==> config.mk <==
export PLATFORM = ihp-sg13g2
export DESIGN_NAME = add16_arbiter
export DESIGN_NICKNAME = d
export VERILOG_FILES = /design/src/rtl/add16_arbiter.sv
export SDC_FILE = /design/constraint.sdc
export NUM_CORES = 1
export LEC_CHECK = 0
export ABC_AREA = 1
export ABC_CLOCK_PERIOD_IN_PS = 2100
export BUFFER_PORTS_ARGS = -buffer_cell sg13g2_buf_2
export CAP_MARGIN = 20
export CORE_MARGIN = 22
export CORE_UTILIZATION = 40
export CTS_CLUSTER_SIZE = 6
export DETAILED_ROUTE_END_ITERATION = 7
export PLACE_DENSITY_LB_ADDON = 0.05
export SYNTH_ARGS = -nofsm -noshare
export SYNTH_HDL_FRONTEND = slang
export SYNTH_SLANG_ARGS = --single-unit
==> constraint.sdc <==
create_clock -name clk -period 2.1 [get_ports clk]
set_input_delay 0.42 -clock clk [delete_from_list [all_inputs] [get_ports clk]]
set_output_delay 0.42 -clock clk [all_outputs]
set_load 0.03 [all_outputs]
==> src/rtl/add16_arbiter.sv <==
// Round-robin scheduler that shares one external 16-bit adder among NUM_REQ requesters.
// One operation in flight at a time: IDLE (grant) -> ADD (adder settles) -> RESP (hold result).
module add16_arbiter #(
  parameter int NUM_REQ = 4,
  localparam int IDW = (NUM_REQ > 1) ? $clog2(NUM_REQ) : 1
) (
  input  logic                  clk,
  input  logic                  rst_n,
  input  logic [NUM_REQ-1:0]    req_valid,
  input  logic [16*NUM_REQ-1:0] req_a,
  input  logic [16*NUM_REQ-1:0] req_b,
  output logic [NUM_REQ-1:0]    req_ready,
  output logic [15:0]           adder_a,
  output logic [15:0]           adder_b,
  input  logic [15:0]           adder_out,
  output logic                  rsp_valid,
  output logic [15:0]           rsp_data,
  output logic [IDW-1:0]        rsp_id,
  input  logic                  rsp_ready,
  output logic [15:0]           op_count
);

  typedef enum logic [1:0] {IDLE, ADD, RESP} state_t;

  state_t         state;
  logic [IDW-1:0] rr_ptr;
  logic [IDW-1:0] id_q;
  logic [IDW-1:0] grant_idx;
  logic           found;

  // Scan starts one past the last winner so the last winner has lowest priority.
  always_comb begin
    grant_idx = '0;
    found     = 1'b0;
    for (int k = 1; k <= NUM_REQ; k++) begin
      if (!found && req_valid[(int'(rr_ptr) + k) % NUM_REQ]) begin
        found     = 1'b1;
        grant_idx = IDW'((int'(rr_ptr) + k) % NUM_REQ);
      end
    end
  end

  // Grant is held off while reset is asserted so req_ready reads zero during reset.
  always_comb begin
    req_ready = '0;
    if (state == IDLE && rst_n && found)
      req_ready = NUM_REQ'(1) << grant_idx;
  end

  always_ff @(posedge clk or negedge rst_n) begin
    if (!rst_n) begin
      state     <= IDLE;
      rr_ptr    <= IDW'(NUM_REQ - 1);
      id_q      <= '0;
      adder_a   <= '0;
      adder_b   <= '0;
      rsp_valid <= 1'b0;
      rsp_data  <= '0;
      rsp_id    <= '0;
      op_count  <= '0;
    end else begin
      case (state)
        IDLE: begin
          if (found) begin
            adder_a <= req_a[int'(grant_idx)*16 +: 16];
            adder_b <= req_b[int'(grant_idx)*16 +: 16];
            id_q    <= grant_idx;
            rr_ptr  <= grant_idx;
            state   <= ADD;
          end
        end
        ADD: begin
          rsp_data  <= adder_out;
          rsp_id    <= id_q;
          rsp_valid <= 1'b1;
          state     <= RESP;
        end
        RESP: begin
          if (rsp_ready) begin
            rsp_valid <= 1'b0;
            op_count  <= op_count + 16'd1;
            state     <= IDLE;
          end
        end
        default: state <= IDLE;
      endcase
    end
  end

endmodule

## Word-level counts from Yosys, hierarchy flattened

Index checks and enable logic that the tools add are counted.

- Bitwise operators: 4
- Magnitude comparators: 4
- Reductions and logical operators: 18
- Multiplexer cells: 26
- $add $sub $neg: 5
- Equal/unequal tests: 4
- Shifts and indexed selects: 3

Operator list:

| operator | number |
|---|---|
| $shiftx A64 B7 Y16 | 2 |
| $add A16 B1 Y16 const B | 1 |
| $lt A3 B4 Y1 const B | 4 |
| $mux W1 | 13 |
| $mux W2 | 6 |
| $bmux W1 S2 | 4 |
| $reduce_and A2 Y1 | 4 |
| $reduce_or A2 Y1 | 4 |
| $pmux W2 S3 | 1 |
| $logic_and A1 B1 Y1 | 5 |
| $add A2 B1 Y2 const B | 2 |
| $add A2 B2 Y2 const B | 2 |
| $and A1 B1 Y1 const A | 4 |
| $mux W4 | 1 |
| $ne A2 B2 Y1 const B | 2 |
| $shl A1 B2 Y4 const A | 1 |
| $logic_not A1 Y1 | 3 |
| $eq A2 B1 Y1 const B | 1 |
| $eq A2 B2 Y1 const B | 1 |
| $logic_not A2 Y1 | 1 |
| $pmux W1 S2 | 1 |
| $reduce_bool A2 Y1 | 1 |

- Bits in registers: 73
- Output and inout port bits: 71

## Depth between registers and ports, before layout

- Depth after elaboration: 18
- Gate-level depth with buffers: 16
- Gate-level depth less buffers: 14

## Least setup slack after synthesis

Ideal clock, no wire load.

- Path type: input-to-output
- From: input req_valid[1]
- To: output req_ready[3]
- Stages on the path: 10
- Required time: 1.680 ns
- Arrival: 1.548 ns
- Path slack: 0.132 ns
- Path through: inv_1 o21ai_1 nand2_1 nand2_1 nor2_1 nand2b_1 nand2_1 buf_2 buf_1 nor4_1

- Cells in the longest elaborated chain, start to end: 15
- Elaborated cells on any way between the ends: 29
- Those cells by class: shift (1); mux (21); reduce/logical (7)

RTL lines:

| element | RTL line | RTL |
|---|---|---|
| start, declared | 9 | `input logic [NUM_REQ-1:0] req_valid,` |
| $bmux W1 S2 | 36 | `if (!found && req_valid[(int'(rr_ptr) + k) % NUM_REQ]) begin` |
| $mux W1 (implied by the code) (2 in a row) | 36 |  |
| $mux W1 | 36 |  |
| $logic_not A1 Y1 | 36 |  |
| $logic_and A1 B1 Y1 | 36 |  |
| $mux W1 | 36 |  |
| $logic_not A1 Y1 | 36 |  |
| $logic_and A1 B1 Y1 | 36 |  |
| $mux W1 | 36 |  |
| $logic_not A1 Y1 | 36 |  |
| $logic_and A1 B1 Y1 | 36 |  |
| $mux W2 or $mux W1 (tied branches) | 36 |  |
| $shl A1 B2 Y4 or $logic_and A1 B1 Y1 (tied branches) | 47, 46 |  |
| $mux W4 (*) | 46 | `if (state == IDLE && rst_n && found)` |
| end, declared | 12 | `output logic [NUM_REQ-1:0] req_ready,` |

Mark *: on every way between the ends. The rest lies on a longest branch, timed or not. The select of a mux whose other input is x is not followed.

## Final worst setup path

- From: register rr_ptr[0]
- To: output req_ready[1]

- Cells in the longest elaborated chain, start to end: 16
- Elaborated cells on any way between the ends: 33
- Those cells by class: add/sub (4); shift (1); mux (21); reduce/logical (7)

RTL lines:

| element | RTL line | RTL |
|---|---|---|
| start, declared | 26 | `logic [IDW-1:0] rr_ptr;` |
| start signal, assigned | 53 | `rr_ptr <= IDW'(NUM_REQ - 1);` |
| start signal, assigned | 68 | `rr_ptr <= grant_idx;` |
| $add A2 B1 Y2 | 36, 38 |  |
| $bmux W1 S2 | 36 |  |
| $mux W1 (implied by the code) (2 in a row) | 36 |  |
| $mux W1 | 36 |  |
| $logic_not A1 Y1 | 36 |  |
| $logic_and A1 B1 Y1 | 36 |  |
| $mux W1 | 36 |  |
| $logic_not A1 Y1 | 36 |  |
| $logic_and A1 B1 Y1 | 36 |  |
| $mux W1 | 36 |  |
| $logic_not A1 Y1 | 36 |  |
| $logic_and A1 B1 Y1 | 36 |  |
| $mux W2 or $mux W1 (tied branches) | 36 |  |
| $shl A1 B2 Y4 or $logic_and A1 B1 Y1 (tied branches) | 47, 46 |  |
| $mux W4 (*) | 46 |  |

Marked as above.

==> metrics <==
reg2reg setup slack 0.33 ns; DRC 0; post-synthesis cell type count 24; Root Driver buf_4; Worst EP required 1.68 ns; Final GP Congestion around 0.6; Final setup viols 0; FF-to-FF End adder_b[13]$_DFFE_PN0P_; Clk Latency, worst-skew pair 0.32 ns; vias in the first global route 4504; routed via count 4296; final WL ~22 mm; Worst Reg-to-Reg Cells 14; post-DR wirelength/cell 28.2 um; Via density between 5 and 6; largest net degree at the start of global routing 17; initial antenna violation count 0; GRT overflow 0; Syn Inst Count 502; Tot GR Track Use 9.14%; htree depth 4; Die Area 32200 um^2; WP data arrival around 1.6 ns; failing checks fanout limit; worst hold slack 0.266 ns; Crit. End Element output pin; critical path fanouts, max 8; worst hold start rsp_ready; Die Wd 179 um; Netlist Area Pre-Place ~7300 um^2; Final Hold Viols 0; core area between 15000 and 20000 um^2; f_max 0.496 GHz; RSZ-0062 raised after global routing true; area grow syn2layout 38.1%; antenna viol nets, final 0; Rel. slew slack between 80% and 90%; slew at the pin closest to its max-slew limit 0.284 ns; Inserted Clock Buffers 17; CTS Sinks 73; max-fanout violation count 1; Clock transition at path regs roughly 0.030 ns; Tapcells 0; most common cell after layout, fill and taps aside buf_2; Syn Nets approximately 650; # diodes 0; Final Max Tran Viols 0; outcome finished, violations left; Buffers on Ports around 220; Crit Path Class reg -> out; synth warn 1; worst hold path class in -> reg; most frequent cells in the layout buf_2 (230), nand3_1 (92), nor2_1 (85), dfrbpq_1 (72), nand2_1 (57); Final nets 929; crit path time final roughly 2.0 ns; CP startpoint kind flip-flop; Worst Setup EP req_ready[1]; final core utilization 56.8%; fin crit share 96.1%; share of layout cells above drive strength 1 a little over a third; hold buffer count at CTS 0; first-pass GRT wire length 32.0 mm; First DRT Iteration DRCs 181; placement row count 35; first-pass detailed-route iteration total 4; R2R Path Start rr_ptr[0]$_DFFE_PN1P_; Mean Syn Cell Area 14.6 um^2; #FFs+latches synth 73; Setup Skew 0.00368 ns; Initial Util 41.1%; IO Count 222; Seq/Total Area, Yosys 48.8%; Final HPWL DP around 18 mm; Longest Clk Path Bufs 2; crit path launch rr_ptr[0]$_DFFE_PN1P_; CTS tree done; Die Height 179 um; maxcap violations 0
==> worst max-delay path, stage by stage (launching register included) <==
cell,delay [ns]
dfrbpq_2,0.22
buf_8,0.10
nor2_2,0.04
nand2b_1,0.11
nor2_1,0.11
a21o_1,0.10
nand3_1,0.10
buf_4,0.10
buf_2,0.09
nor4_1,0.14
buf_2,0.16
==> metal layers <==
| metal | track usage [%] | wire, um | vias up |
|---|---|---|---|
| Metal1 | - | - | 2266 |
| Metal2 | 22.4 | 11200 | 1928 |
| Metal3 | 14.8 | 10200 | 102 |
| Metal4 | 0.345 | 671 | 0 |
| Metal5 | 0 | 0 | - |
==> Yosys cell counts <==
library cell   n  area share (%)
a21o_1         3            0.52
a21oi_1       31             3.8
buf_1         23             2.3
buf_2          6            0.74
buf_4          2            0.40
dfrbpq_1      73              49
inv_1         26             1.9
inv_4          2            0.30
mux2_1        18             4.5
nand2_1       64             6.3
nand2_2        1            0.15
nand2b_1       6            0.74
nand3_1       92              11
nand4_1        3            0.45
nor2_1        89             8.8
nor2_2         2            0.30
nor2b_1       28             3.5
nor2b_2        1            0.17
nor3_1         3            0.37
nor3_2         2            0.45
nor4_1         2            0.30
o21ai_1       14             1.7
xnor2_1        7             1.4
xor2_1         4            0.79
==> per-stage QoR <==
stage / setup WS, ns / std cells / area [um^2] / setup TNS [ns]
floorplan: 0.132 / 502 / 7340 / 0
global placement: 0.165 / 755 / 9580 / 0
detailed placement: 0.0953 / 755 / 9580 / 0
CTS: 0.00462 / 780 / 10100 / 0
global route: -0.0452 / 783 / 10100 / -0.101
finish: 0.0826 / 783 / 10100 / 0
==> flip-flops by register name (all words and copies together), names as in the netlist <==
name / count
adder_b: 16
rsp_valid: 1
id_q: 2
rsp_data: 16
rr_ptr: 2
op_count: 16
rsp_id: 2
state: 2
adder_a: 16
==> worst min-delay path by stage <==
stage,to,slack [ns],depth (start not counted)
2_1_floorplan,id_q[1]$_DFFE_PN0P_,0.29,1
3_3_place_gp,op_count[15]$_DFFE_PN0P_,0.27,1
3_5_place_dp,op_count[15]$_DFFE_PN0P_,0.28,1
4_1_cts,state[1]$_DFFE_PN0P_,0.25,2
5_1_grt,state[1]$_DFFE_PN0P_,0.25,2
6_report,state[1]$_DFFE_PN0P_,0.27,2
==> layout make-up <==
cell class | instances | area [um^2]
timing repair buffer | 288 | 2550
clock buffer | 17 | 392
multi-input combinational | 370 | 3410
inverter | 28 | 167
sequential | 73 | 3580
clock inverter | 7 | 38.1
fill | 1016 | 7710
==> repair_timing <==
item                                    in CTS  in global routing
pin swaps                                    0                  4
setup buffers                                1                  3
gates resized for setup                      6                 15
endpoints found under the setup margin       4                  4
==> logic make-up after synthesis <==
group | after synthesis | synth area share [%]
mux | 18 | 4.45
compound gates | 48 | 6.08
flops | 73 | 48.8
simple gates | 293 | 32.9
buf+inv | 59 | 5.64
xor+xnor | 11 | 2.18
Power is not shown: default switching activity piles up to over one toggle a cycle in this logic, so the estimate is an artifact.
